[config.mk]
export PLATFORM = asap7
export DESIGN_NAME = raddr_arbiter
export DESIGN_NICKNAME = d
export VERILOG_FILES = /design/src/rtl/raddr_pkg.sv /design/src/rtl/raddr_arbiter_rr_pick.sv /design/src/rtl/raddr_arbiter.sv
export SDC_FILE = /design/constraint.sdc
export NUM_CORES = 1
export LEC_CHECK = 0
export ABC_CLOCK_PERIOD_IN_PS = 365
export BUFFER_PORTS_ARGS = -buffer_cell BUFx2_ASAP7_75t_R
export CAP_MARGIN = 25
export CORE_MARGIN = 0.75
export CORE_UTILIZATION = 45
export CORNER = TC
export CTS_CLUSTER_DIAMETER = 15
export DETAILED_ROUTE_END_ITERATION = 16
export PLACE_DENSITY_LB_ADDON = 0.15
export SYNTH_ARGS = -nofsm -noshare
export SYNTH_HDL_FRONTEND = slang
export SYNTH_SLANG_ARGS = --single-unit
[constraint.sdc]
# times in ps, capacitances in fF
create_clock -name clk -period 365 [get_ports clk]
set_clock_uncertainty 20 [all_clocks]
set_input_delay 73 -clock clk [delete_from_list [all_inputs] [get_ports clk]]
set_output_delay 73 -clock clk [all_outputs]
set_load 2 [all_outputs]
[src/rtl/raddr_pkg.sv]
// Shared encodings and AXI field widths for the read-address arbiter.
package raddr_pkg;
  localparam int ADDR_W = 64;
  localparam int LEN_W  = 8;

  typedef enum logic [1:0] {
    IDLE = 2'h1,
    SEND = 2'h2
  } state_t;
endpackage

[src/rtl/raddr_arbiter_rr_pick.sv]
// Rotating-priority picker: first eligible index at or after ptr, wrapping at N.
module rr_pick #(
  parameter int N     = 4,
  parameter int IDX_W = 2
) (
  input  logic [N-1:0]     eligible,
  input  logic [IDX_W-1:0] ptr,
  output logic             found,
  output logic [IDX_W-1:0] win
);
  logic [IDX_W-1:0] idx;

  // Walk from the farthest candidate back to ptr so the nearest one wins.
  always_comb begin
    found = 1'b0;
    win   = '0;
    idx   = '0;
    for (int k = N - 1; k >= 0; k--) begin
      idx = IDX_W'((int'(ptr) + k) % N);
      if (eligible[idx]) begin
        found = 1'b1;
        win   = idx;
      end
    end
  end
endmodule

[src/rtl/raddr_arbiter.sv]
// Round-robin sharing of one AXI AR channel; arid carries the requester index and
// per-requester outstanding bursts are tracked by snooping rlast.
module raddr_arbiter
  import raddr_pkg::*;
#(
  parameter int NUM_REQ = 4,
  parameter int ID_W    = 3,
  parameter int MAX_OUT = 4
) (
  input  logic                      clk,
  input  logic                      rst_n,
  input  logic                      enable,
  input  logic [NUM_REQ*ADDR_W-1:0] req_araddr,
  input  logic [NUM_REQ*LEN_W-1:0]  req_arlen,
  input  logic [NUM_REQ-1:0]        req_arvalid,
  output logic [NUM_REQ-1:0]        req_arready,
  output logic [ADDR_W-1:0]         m_axi_araddr,
  output logic [LEN_W-1:0]          m_axi_arlen,
  output logic [ID_W-1:0]           m_axi_arid,
  output logic                      m_axi_arvalid,
  input  logic                      m_axi_arready,
  input  logic [ID_W-1:0]           m_axi_rid,
  input  logic                      m_axi_rlast,
  input  logic                      m_axi_rvalid,
  input  logic                      m_axi_rready,
  output logic                      busy,
  output logic                      err_underflow
);
  localparam int IDX_W = (NUM_REQ > 1) ? $clog2(NUM_REQ) : 1;
  localparam int CNT_W = $clog2(MAX_OUT + 1);

  state_t                            state, nxt;
  logic                              load, hs, found, r_done;
  logic [IDX_W-1:0]                  win, grant, ptr;
  logic [NUM_REQ-1:0]                elig, uf;
  logic [NUM_REQ-1:0][CNT_W-1:0]     out_cnt;
  logic [NUM_REQ-1:0][ADDR_W-1:0]    addr_v;
  logic [NUM_REQ-1:0][LEN_W-1:0]     len_v;

  assign addr_v = req_araddr;
  assign len_v  = req_arlen;

  assign hs     = (state == SEND) && m_axi_arready;
  assign r_done = m_axi_rvalid && m_axi_rready && m_axi_rlast;

  rr_pick #(.N(NUM_REQ), .IDX_W(IDX_W)) u_pick (
    .eligible (elig),
    .ptr      (ptr),
    .found    (found),
    .win      (win)
  );

  // Per-requester outstanding counter; simultaneous inc/dec cancel.
  for (genvar i = 0; i < NUM_REQ; i++) begin : g_lane
    logic             inc, dec;
    logic [CNT_W-1:0] cnt_q;

    assign inc        = hs && (grant == IDX_W'(i));
    assign dec        = r_done && (m_axi_rid == ID_W'(i));
    assign uf[i]      = dec && !inc && (cnt_q == '0);
    assign elig[i]    = req_arvalid[i] && (cnt_q < CNT_W'(MAX_OUT));
    assign out_cnt[i] = cnt_q;

    always_ff @(posedge clk) begin
      if (!rst_n)                             cnt_q <= '0;
      else if (inc && !dec)                   cnt_q <= cnt_q + 1'b1;
      else if (dec && !inc && cnt_q != '0)    cnt_q <= cnt_q - 1'b1;
    end
  end

  always_comb begin
    nxt  = state;
    load = 1'b0;
    case (state)
      IDLE: if (enable && found) begin
        nxt  = SEND;
        load = 1'b1;
      end
      SEND: if (m_axi_arready) nxt = IDLE;
      default: nxt = IDLE;
    endcase
  end

  always_ff @(posedge clk) begin
    if (!rst_n) begin
      state         <= IDLE;
      grant         <= '0;
      ptr           <= '0;
      m_axi_araddr  <= '0;
      m_axi_arlen   <= '0;
      err_underflow <= 1'b0;
    end else begin
      state <= nxt;
      if (load) begin
        grant        <= win;
        m_axi_araddr <= addr_v[win];
        m_axi_arlen  <= len_v[win];
      end
      if (hs) ptr <= (grant == IDX_W'(NUM_REQ - 1)) ? '0 : grant + 1'b1;
      if (|uf) err_underflow <= 1'b1;
    end
  end

  assign m_axi_arvalid = (state == SEND);
  assign m_axi_arid    = ID_W'(grant);
  assign req_arready   = hs ? (NUM_REQ'(1) << grant) : '0;
  assign busy          = (state != IDLE) || (|out_cnt);
endmodule

# [Yosys cells after proc, flatten, opt, wreduce, memory -nomap -nowiden]
# Index checks and enable logic that the tools add are counted.
[totals] latch_bits=0 reg_bits=91 memories=0 romBits=0 mem_bits_rw=0
[classes] eq_ne=11 n_addsub=12 reduce_logical=58 n_mux=35 n_shift=1 order_cmp=9 div_mod_pow=0 mul=0 n_bitwise=0
[op_table] cell="64-bit binary-select mux with 2-bit select" n=1
[op_table] cell="64-bit two-way mux" n=1
[op_table] cell="1-bit logical AND" n=32
[op_table] cell="3-bit two-way mux" n=8
[op_table] cell="8-bit binary-select mux with 2-bit select" n=1
[op_table] cell="3-bit zero test" n=5
[op_table] cell="2-bit by 3-bit < comparator with 1-bit output, second input constant" n=5
[op_table] cell="2-bit two-way mux" n=7
[op_table] cell="3-bit by 1-bit adder with 3-bit output, second input constant" n=4
[op_table] cell="3-bit < comparator, second input constant" n=4
[op_table] cell="3-bit nonzero test" n=4
[op_table] cell="12-bit OR reduction" n=1
[op_table] cell="3-bit by 1-bit subtractor with 3-bit output, second input constant" n=4
[op_table] cell="1-bit two-way mux" n=10
[op_table] cell="1-bit binary-select mux with 2-bit select" n=4
[op_table] cell="1-bit zero test" n=8
[op_table] cell="8-bit two-way mux" n=1
[op_table] cell="2-bit nonzero test" n=4
[op_table] cell="2-bit == test, second input constant" n=3
[op_table] cell="3-bit by 2-bit == test with 1-bit output, second input constant" n=2
[op_table] cell="2-bit by 1-bit adder with 2-bit output, second input constant" n=2
[op_table] cell="2-bit adder, second input constant" n=2
[op_table] cell="2-bit by 1-bit == test with 1-bit output, second input constant" n=2
[op_table] cell="4-bit two-way mux" n=1
[op_table] cell="9 further kinds" n=10

# [Logic depth before layout (Yosys ltp)]
# Gate-level depths: netlist of the first run.
[logic_depth] depth_word=11 mapped_depth=9 mapped_depth_nobuf=6

# [Modules after synthesis]
# A second synthesis of the first run with hierarchy kept.
[hier_totals] cells_unflattened=970 area_unflattened_um2=104.116
[by_module_without_submodules] mod="raddr_arbiter" cells_each=956 area_each_um2=102.833 instances=1
[by_module_without_submodules] mod="rr_pick" cells_each=14 area_each_um2=1.283 instances=1

# [Least setup slack after synthesis of the first run]
# No wires, ideal clock.
[synth_timing] path_type="register -> register" startpoint="register g_lane[0].cnt_q[2]" endpoint="register m_axi_araddr[10]" setup_ps=20.3 slack_ps=42.5 arrival_time_ps=282.2 stages_incl_launch_ff=9 path_cell_list="DFFHQNx1 > AND4x1 > AO31x2 > OR3x1 > BUFx3 > BUFx3 > BUFx2 > AO21x1 > AO221x2"
[synth_via] elab_chain_len=11 elab_cells_between_ends=23 cone_classes="1 x order compare; 20 x mux; 2 x reduce/logical"
[synth_lines] item="start, declared" line_no="raddr_arbiter.sv:56" text="logic [CNT_W-1:0] cnt_q;"
[synth_lines] item="start signal, assigned" line_no="raddr_arbiter.sv:66" text="else if (inc && !dec) cnt_q <= cnt_q + 1'b1;"
[synth_lines] item="start signal, assigned" line_no="raddr_arbiter.sv:67" text="else if (dec && !inc && cnt_q != '0) cnt_q <= cnt_q - 1'b1;"
[synth_lines] item="3-bit < comparator *" line_no="raddr_arbiter.sv:61" text="assign elig[i] = req_arvalid[i] && (cnt_q < CNT_W'(MAX_OUT));"
[synth_lines] item="1-bit logical AND *" line_no="raddr_arbiter.sv:61"
[synth_lines] item="1-bit binary-select mux with 2-bit select" line_no="raddr_arbiter_rr_pick.sv:20" text="if (eligible[idx]) begin"
[synth_lines] item="1-bit two-way mux (not written as such)" line_no="raddr_arbiter_rr_pick.sv:20"
[synth_lines] item="1-bit two-way mux (4 in series)" line_no="raddr_arbiter_rr_pick.sv:20"
[synth_lines] item="1-bit logical AND" line_no="raddr_arbiter.sv:75" text="IDLE: if (enable && found) begin"
[synth_lines] item="1-bit two-way mux" line_no="raddr_arbiter.sv:75"
[synth_lines] item="1-bit two-way mux" line_no="raddr_arbiter.sv:74" text="case (state)"
[synth_lines] item="end signal, assigned" line_no="raddr_arbiter.sv:96" text="m_axi_araddr <= addr_v[win];"
[synth_lines] item="end, declared" line_no="raddr_arbiter.sv:17" text="output logic [ADDR_W-1:0] m_axi_araddr,"
# Mark *: on every way between the ends. The rest lies on a longest branch, timed or not. The select of a mux whose other input is x is not followed.
# A chain may end at the register's enable or synchronous reset.

# [Final worst setup path of the first run]
[layout_timing] startpoint="register g_lane[3].cnt_q[2]" endpoint="register m_axi_araddr[8]"
[layout_via] elab_chain_len=11 elab_cells_between_ends=23 cone_classes="1 x order compare; 20 x mux; 2 x reduce/logical"
[layout_lines] item="start, declared" line_no="raddr_arbiter.sv:56"
[layout_lines] item="start signal, assigned" line_no="raddr_arbiter.sv:66"
[layout_lines] item="start signal, assigned" line_no="raddr_arbiter.sv:67"
[layout_lines] item="3-bit < comparator *" line_no="raddr_arbiter.sv:61"
[layout_lines] item="1-bit logical AND *" line_no="raddr_arbiter.sv:61"
[layout_lines] item="1-bit binary-select mux with 2-bit select" line_no="raddr_arbiter_rr_pick.sv:20"
[layout_lines] item="1-bit two-way mux (not written as such)" line_no="raddr_arbiter_rr_pick.sv:20"
[layout_lines] item="1-bit two-way mux (4 in series)" line_no="raddr_arbiter_rr_pick.sv:20"
[layout_lines] item="1-bit logical AND" line_no="raddr_arbiter.sv:75"
[layout_lines] item="1-bit two-way mux" line_no="raddr_arbiter.sv:75"
[layout_lines] item="1-bit two-way mux" line_no="raddr_arbiter.sv:74"
# Marks and branches as above.

==> results.yml, run 1 <==
run_status:
  outcome: "completed"
final_layout:
  multi_input_comb_area_um2: 55.9
  seq_area_um2: 26.5
  diodes: 0
  nets: 1470
  drive_gt1_frac: 0.580
  syn2layout_area_growth_pct: 33.5
  fillers: 1170
global_routing:
  grt_max_degree: 84
  gr-total-overflow: 0
  top_usage_layer: "M2"
  grt_use_total: 0.125
  use_m4: 0.0600
  grt_util_m3: 0.222
  grt_pass1_vias: 8412
  grt_first_pass_wirelength_mm: 4.01
  m2_usage: 0.272
power:
  switching_share: 0.286
  powerDensity_nw_per_um2: 6600
  clkPwrFrac: 0.249
  p_int_mw: 0.581
  ir_drop_uv: 2490
  power.switching_mw: 0.232
  pwr-share-comb: 0.338
  leakagePower_nw: 120
  power_frac_seq: 0.413
logic_synthesis:
  synth_top_area_cell: "DFFHQNx1"
  synthMostInstantiatedCell: "AND2x2"
  ys_seq_elements: 91
  synthArstFlopShare: 0
  syn_inst: 811
  syn_nets: 1113
  syn_area_per_cell_um2: 0.114
  synth_common_cells: "159 x AND2x2, 154 x AO21x1, 94 x INVx1"
  synth_warnings: 1
  synth_top_area_frac: 0.287
  synth-seq-area-share: 0.287
  synth_area_um2: 92.4
  synthFlopType: "DFFHQNx1"
  synth_area_leaders: "DFFHQNx1 29%, AND2x2 15%, AO21x1 15%, AO221x2 10%, AND3x1 8.1%"
  synth.distinct_cells: 34
die:
  start_util: 0.460
  die_height_um: 15.8
  die_x_um: 15.8
  io_pins: 384
  dieArea_um2: 250
  coreArea_um2: 201
  row_count: 52
min_path:
  hold_path.class: "primary input to flop"
  worstHoldStart: "req_araddr[189]"
  hold_path_end: "m_axi_araddr[61]"
  whs_path_depth: 3
timing:
  final.min_clock_period_ps: 363
  whs_ps: 26.1
  setup_viol: 0
  final-hold-violation-count: 0
  rsz0062_at_grt: "true"
  setup_tns_ps: 0
  tightest_slew_ps: 177
  post-route-period-util: 0.995
  relSlewSlack: 0.446
  drv_slew: 0
  max_clock_freq_mhz: 2750
detailed_routing:
  vias_per_cell: 7.07
  drtPass1Iterations: 4
  drt-initial-drc-count: 289
  ant_nets: 0
  dr_total_vias: 9033
  wire_per_inst_um: 2.11
  route.detailed.drc: 0
  routed_wl_mm: 2.69
critical_path:
  cp_max_fo: 49
  reg2reg_to: "m_axi_araddr[8]"
  slowest_stage: "DFFHQNx1"
  r2r_slack_ps: 2
  slowest_delay_ps: 59
  cpMostUsedCell: "BUFx3"
  path_class: "flop to flop"
  end_kind: "flop"
  critPathLaunch: "g_lane[3].cnt_q[2]"
  critPathLaunchType: "flop"
  reg2regPathDepth: 8
  cp_cell_sequence: "BUFx3, BUFx3, AND2x2, OR4x1, NAND2x1, BUFx6f, AND3x1, AO221x2"
  cp.arrival_ps: 396
  rr_startpoint: "g_lane[3].cnt_q[2]"
  required_ps: 397
flow_run:
  maxCapViolations: 0
place:
  dp_hpwl_mm: 2.02
  portBuffers: 382
  place.gp.congestion: 0.583
clock_network:
  holdBufCountCts: 0
  cts_root_buf: "BUFx4"
  clkSlewWorstSetupHoldPaths_ps: 29
  htree_levels: 3
  clock_path_buffers: 2
  cts_sinks: 91
  clk_latency_ps: 67
  cts_tree: "done"
  cts_buffers: 9
[worst max path at each step]
stage / endpoint / slack [ps] / cells past startpoint
2_1_floorplan: m_axi_araddr[10] / 43 / 8
3_3_place_gp: m_axi_araddr[49] / 15 / 8
3_5_place_dp: m_axi_araddr[49] / 14 / 8
4_1_cts: busy / 0.2 / 6
5_1_grt: busy / -3 / 6
6_report: m_axi_araddr[8] / 2 / 8
[area by class of cell]
cell class / instances / area share
Tie cell: 1 / 0.000355
Timing Repair Buffer: 416 / 0.256
Multi-Input combinational cell: 554 / 0.454
Clock buffer: 14 / 0.0151
Tap cell: 104 / 0.0246
Clock inverter: 2 / 0.00118
Inverter: 95 / 0.0338
Sequential cell: 91 / 0.215
[layout by cell type (no fill, tap or decap), types with 3 or more instances in the layout]
master,n
OA211x2,5
NOR2x1,7
AND3x1,83
DFFHQNx1,91
AND2x2,159
AO21x1,154
BUFx4,9
BUFx6f,7
OR4x1,6
AND4x1,9
OA21x2,9
OAI21x1,4
XNOR2x2,4
OR3x1,6
BUFx3,27
BUFx2,382
INVx1,94
AO221x1,15
NAND2x1,13
AND3x4,3
AO221x2,58
[cells by family after synthesis]
kind of cell | count (synthesis) | share of synthesized area
and+or+nand+nor | 297 | 0.290
AOI/OAI and AO/OA | 251 | 0.301
buffers and inverters | 165 | 0.111
DFF | 91 | 0.287
xor gates and xnor gates | 6 | 0.0104
other | 1 | 0.000473
[power groups by stage]
| stage | registers, mW | clock network [mW] | logic [mW] |
|---|---|---|---|
| 2_1_floorplan | 0.348 | 0 | 0.183 |
| 3_3_place_gp | 0.349 | 0 | 0.274 |
| 3_5_place_dp | 0.349 | 0 | 0.274 |
| 4_1_cts | 0.336 | 0.204 | 0.276 |
| 5_1_grt | 0.337 | 0.212 | 0.288 |
| 6_report | 0.336 | 0.202 | 0.275 |
[critical path: cells and delay by family, from the launching register on]
family	cells	cell delay [ps]
flops	1	59
simple gates	4	142
compound gates	1	23
buf+inv	3	76
[what timing repair did]
action | in CTS | in global routing
resized for setup | 1 | 6
setup buffers | 10 | 5
setup endpoints to repair | 1 | 2
pin swaps | 0 | 2
[through the flow]
| step | worst slack [ps] | std cells | utilization | total power [mW] | area [um2] |
|---|---|---|---|---|---|
| after floorplan | 42.5 | 811 | - | 0.531 | 92.4 |
| after global placement | 14.8 | 1247 | 0.596 | 0.623 | 120 |
| after detailed placement | 13.9 | 1247 | 0.596 | 0.623 | 120 |
| after CTS | 0.189 | 1273 | 0.610 | 0.816 | 123 |
| after global routing | -2.50 | 1277 | 0.614 | 0.838 | 123 |
| final | 1.66 | 1277 | 0.614 | 0.814 | 123 |
[sequential cells by signal (all words and copies together), names as in the netlist]
signal,cells
ptr,2
state,2
err_underflow,1
m_axi_arlen,8
grant,2
m_axi_araddr,64
g_lane.cnt_q,12
[per-layer routing]
metal	wire length [um]	share of wire	vias to the layer above
M3	1110	0.41	763
M5	231	0.086	0
M1	-	-	3528
M6	0	0	0
M7	0	0	-
M2	904	0.34	4503
M4	450	0.17	239
No activity file was read; power rests on OpenSTA's default activity.
==> inputs of run 2 (changes only) <==
--- a/config.mk
+++ b/config.mk
@@ -8,10 +8,10 @@
 export ABC_CLOCK_PERIOD_IN_PS = 365
 export BUFFER_PORTS_ARGS = -buffer_cell BUFx2_ASAP7_75t_R
 export CAP_MARGIN = 25
-export CORE_MARGIN = 0.75
+export CORE_MARGIN = 3
 export CORE_UTILIZATION = 45
 export CORNER = TC
-export CTS_CLUSTER_DIAMETER = 15
+export CTS_BUF_LIST = BUFx8_ASAP7_75t_R BUFx16f_ASAP7_75t_R
 export DETAILED_ROUTE_END_ITERATION = 16
 export PLACE_DENSITY_LB_ADDON = 0.15
 export SYNTH_ARGS = -nofsm -noshare
==> results.yml, run 2 (same netlist as run 1, synthesis figures left out) <==
clock_network:
  cts_root_buf: "BUFx8"
  clock_path_buffers: 2
  holdBufCountCts: 0
  cts_sinks: 91
  htree_levels: 3
  clk_latency_ps: 55
  clkSlewWorstSetupHoldPaths_ps: 18
  cts_buffers: 9
  cts_tree: "done"
place:
  portBuffers: 382
  dp_hpwl_mm: 2.89
  dpl_cell_area_um2: 120
  place.gp.congestion: 0.565
detailed_routing:
  dr_total_vias: 9005
  wire_per_inst_um: 2.80
  wl_m3_mm: 1.17
  drtPass1Iterations: 4
  m2_length_mm: 1.09
  route.detailed.drc: 0
  wl_m4_um: 772
  ant_nets: 0
  vias_per_cell: 7.10
  routed_wl_mm: 3.55
  drt-initial-drc-count: 339
die:
  start_util: 0.462
  coreArea_um2: 200
  die_x_um: 20.3
  row_count: 52
  die_height_um: 20.3
  dieArea_um2: 413
  io_pins: 384
power:
  pwr-share-comb: 0.325
  p_int_mw: 0.613
  switching_share: 0.285
  power_frac_seq: 0.394
  leakagePower_nw: 119
  power.switching_mw: 0.244
  ir_drop_uv: 2440
  powerDensity_nw_per_um2: 6970
  clkPwrFrac: 0.281
final_layout:
  final_cell_mix: "382 x BUFx2, 159 x AND2x2, 154 x AO21x1, 95 x INVx1, 90 x DFFHQNx1"
  design_area_um2: 123
  syn2layout_area_growth_pct: 33.1
  final_common_cell: "BUFx2"
  reg.largest.list: "m_axi_araddr: 64 flops, g_lane.cnt_q: 12 flops, m_axi_arlen: 8 flops"
  drive_gt1_frac: 0.574
  diodes: 0
  nets: 1462
  largest_reg_flops: 64
  fillers: 1197
  regMostFlops: "m_axi_araddr"
timing:
  tightest_slew_ps: 174
  drv_slew: 0
  rsz0062_at_grt: "false"
  max_clock_freq_mhz: 2820
  setup_viol: 0
  final.min_clock_period_ps: 354
  relSlewSlack: 0.458
  setup_tns_ps: 0
  post-route-period-util: 0.970
  final-hold-violation-count: 0
global_routing:
  grt_use_total: 0.0978
  grt_pass1_vias: 8053
  grt_first_pass_wirelength_mm: 4.91
  grt_max_degree: 90
  gr-total-overflow: 0
run_status:
  outcome: "completed"
min_path:
  worstHoldStart: "rst_n"
  hold_path.class: "primary input to flop"
  hold_path_end: "g_lane[3].cnt_q[2]"
  whs_path_depth: 2
critical_path:
  path_class: "flop to output port"
  reg2reg_to: "m_axi_araddr[25]"
  required_ps: 272
  r2r_slack_ps: 17
  critPathLaunchType: "flop"
  reg2regPathDepth: 7
  cp.arrival_ps: 261
  end_kind: "output port"
  cp_max_fo: 6
  rr_startpoint: "g_lane[1].cnt_q[2]"
flow_run:
  maxCapViolations: 0
[run 2: cell count changes in the layout (fill, tap and decap cells not counted), sizes merged]
cell,previous run,this run
BUF,430,419
INV,97,100
[run 2: metrics by stage]
| step | utilization | total power [mW] | instances | hold WS, ps | worst slack [ps] |
|---|---|---|---|---|---|
| finish | 0.614 | 0.857 | 1269 | 33.8 | 10.9 |
| CTS | 0.613 | 0.862 | 1266 | 30.9 | 2.58 |
| detailed placement | 0.600 | 0.629 | 1249 | 48.5 | 16.4 |
| global route | 0.614 | 0.882 | 1269 | 32.7 | 1.02 |
| global placement | 0.600 | 0.629 | 1249 | 47.8 | 20.9 |
| floorplan | - | 0.531 | 811 | 54.4 | 42.5 |
[run 2: repair_timing]
item	in CTS	in global routing
setup endpoints to repair	1	13
setup buffers	1	3
pin swaps	0	1
resized for setup	0	2
[run 2: worst max path at each step]
stage,to,startpoint
after floorplan,m_axi_araddr[10],g_lane[0].cnt_q[2]
after global placement,m_axi_araddr[49],req_arvalid[0]
after detailed placement,m_axi_araddr[20],req_arvalid[3]
after CTS,busy,g_lane[0].cnt_q[0]
after global routing,busy,g_lane[1].cnt_q[1]
final,busy,g_lane[1].cnt_q[1]
[run 2: power by group through the flow]
stage	Sequential, mW	Combinational (mW)	Clock (mW)
6_report	0.338	0.279	0.241
3_5_place_dp	0.349	0.280	0
5_1_grt	0.338	0.293	0.251
4_1_cts	0.338	0.281	0.243
2_1_floorplan	0.348	0.183	0
3_3_place_gp	0.349	0.280	0
[run 2: critical path, stage by stage (launching register included)]
cell and delay, ps:
DFFHQNx1 74, AND3x2 43, AND4x1 32, AND3x1 25
INVx1 8, BUFx2 21
[run 2: per-layer routing]
metal	up-vias	global-route usage
M7	-	0
M6	8	0
M5	8	0.0831
M3	804	0.135
M1	3512	-
M4	217	0.0947
M2	4456	0.186
[run 2: cell type report]
class,count,area (um2),area share
Multi-Input combinational cell,554,55.6,0.452
Timing Repair Buffer,408,31.0,0.252
Sequential cell,91,26.6,0.216
Inverter,95,4.17,0.0339
Tap cell,104,3.03,0.0247
Clock buffer,11,2.22,0.0180
Clock inverter,5,0.365,0.00296
Tie cell,1,0.0437,0.000356
==> inputs of run 3 (changes only) <==
--- a/config.mk
+++ b/config.mk
@@ -13,6 +13,7 @@
 export CORNER = TC
 export CTS_BUF_LIST = BUFx8_ASAP7_75t_R BUFx16f_ASAP7_75t_R
 export DETAILED_ROUTE_END_ITERATION = 16
+export GPL_TIMING_DRIVEN = 0
 export PLACE_DENSITY_LB_ADDON = 0.15
 export SYNTH_ARGS = -nofsm -noshare
 export SYNTH_HDL_FRONTEND = slang
==> results.yml, run 3 (same netlist as run 1, synthesis figures left out) <==
run_status:
  outcome: "completed"
timing:
  final-hold-violation-count: 0
  rsz0062_at_grt: "false"
  drv_slew: 0
  post-route-period-util: 0.968
  relSlewSlack: 0.770
  setup_viol: 0
  tightest_slew_ps: 73.5
  max_clock_freq_mhz: 2830
  final.min_clock_period_ps: 353
clock_network:
  htree_levels: 3
  cts_tree: "done"
  clock_path_buffers: 2
  cts_sinks: 91
  holdBufCountCts: 0
  cts_buffers: 9
  clkSlewWorstSetupHoldPaths_ps: 19
  cts_root_buf: "BUFx8"
  clk_latency_ps: 55
power:
  p_int_mw: 0.624
  pwr-share-comb: 0.335
  leakagePower_nw: 122
  power.switching_mw: 0.242
  power_frac_seq: 0.390
  ir_drop_uv: 3160
  powerDensity_nw_per_um2: 6880
  clkPwrFrac: 0.274
  switching_share: 0.279
final_layout:
  syn2layout_area_growth_pct: 36.3
  final_cells: 1313
  diodes: 0
  nets: 1506
  final_cell_mix: "429 x BUFx2, 159 x AND2x2, 154 x AO21x1, 94 x INVx1, 90 x DFFHQNx1"
  drive_gt1_frac: 0.590
  design_area_um2: 126
  final_common_cell: "BUFx2"
  largest_reg_flops: 64
  regMostFlops: "m_axi_araddr"
  post-route-util: 0.629
  reg.largest.list: "m_axi_araddr: 64 flops, g_lane.cnt_q: 12 flops, m_axi_arlen: 8 flops"
die:
  row_count: 52
  dieArea_um2: 413
  coreArea_um2: 200
  die_x_um: 20.3
  io_pins: 384
  start_util: 0.462
  die_height_um: 20.3
critical_path:
  cp_cell_sequence: "BUFx2, AND3x1, AND4x1, AND3x1, INVx1, BUFx2"
  reg2regPathDepth: 8
  cp_max_fo: 7
  cpLargestDelayFamily: "simple AND/OR/NAND/NOR gates"
  slowest_stage: "DFFHQNx1"
  end_kind: "output port"
  path_class: "flop to output port"
  r2r_slack_ps: 15
  critPathBufInv: 3
  cp.arrival_ps: 260
  critPathLaunch: "g_lane[0].cnt_q[0]"
  slowest_delay_ps: 51
  rr_startpoint: "g_lane[0].cnt_q[2]"
  critPathLaunchType: "flop"
  required_ps: 272
  reg2reg_to: "m_axi_araddr[16]"
detailed_routing:
  routed_wl_mm: 3.67
  vias_per_cell: 6.93
  route.detailed.drc: 0
  wire_per_inst_um: 2.79
  drt-initial-drc-count: 213
  ant_nets: 0
  drtPass1Iterations: 4
  dr_total_vias: 9098
place:
  place.gp.congestion: 0.578
  portBuffers: 381
  place_inst: 1296
  dp_hpwl_mm: 3.12
  dpl_cell_area_um2: 123
global_routing:
  grt_pass1_vias: 8314
  grt_max_degree: 15
  gr-total-overflow: 0
  grt_first_pass_wirelength_mm: 5.07
  grt_use_total: 0.101
min_path:
  whs_path_depth: 3
  hold_path_end: "m_axi_araddr[50]"
  hold_path.class: "primary input to flop"
  worstHoldStart: "req_araddr[178]"
flow_run:
  maxCapViolations: 0
-- run 3: worst max path at each step --
stage / to / slack, ps / cells after the start
detailed placement: m_axi_araddr[34] / -5 / 9
global route: busy / 0.09 / 6
floorplan: m_axi_araddr[10] / 43 / 8
finish: busy / 12 / 6
global placement: m_axi_araddr[34] / -5 / 9
CTS: m_axi_araddr[34] / 6 / 8
-- run 3: area by class of cell --
class / instances / area, um2
sequential: 91 / 26.6
clock inverter: 3 / 0.190
tap: 104 / 3.03
clock buffer: 13 / 2.42
timing repair buffer: 382 / 27.9
multi-input combinational: 554 / 55.6
inverter: 95 / 4.17
buffer: 70 / 6.07
tie: 1 / 0.0437
fill: 1218 / 74.2
-- run 3: routing by layer --
layer | GRT usage | up-vias | routed length [um]
M7 | 0 | - | 0
M6 | 0 | 8 | 0
M5 | 0.0803 | 8 | 495
M4 | 0.0909 | 208 | 769
M3 | 0.146 | 755 | 1240
M2 | 0.193 | 4519 | 1170
M1 | - | 3600 | -
-- run 3: tightest hold or removal path, cell delays in order --
cell and delay (ps):
BUFx2 15, AO21x1 19, AO221x1 22
-- run 3: stage by stage --
stage          hold slack, ps  setup WS (ps)  setup TNS (ps)  total power [mW]
2_1_floorplan            54.4           42.5               0             0.531
3_3_place_gp             47.7          -4.53           -47.6             0.639
3_5_place_dp             47.7          -4.52           -38.5             0.640
4_1_cts                  38.9           6.30               0             0.870
5_1_grt                  39.2         0.0893               0             0.891
6_report                 41.0           11.8               0             0.866
-- run 3: power by group through the flow --
stage | clock, mW | combinational [mW] | sequential (mW)
2_1_floorplan | 0 | 0.183 | 0.348
3_3_place_gp | 0 | 0.290 | 0.349
3_5_place_dp | 0 | 0.291 | 0.349
4_1_cts | 0.240 | 0.292 | 0.338
5_1_grt | 0.249 | 0.304 | 0.338
6_report | 0.237 | 0.290 | 0.338
-- run 3: repair_timing --
item / in CTS / in global routing
endpoints found under the setup margin: 0 / 26
gates resized for setup: 0 / 2
setup buffers: 0 / 1
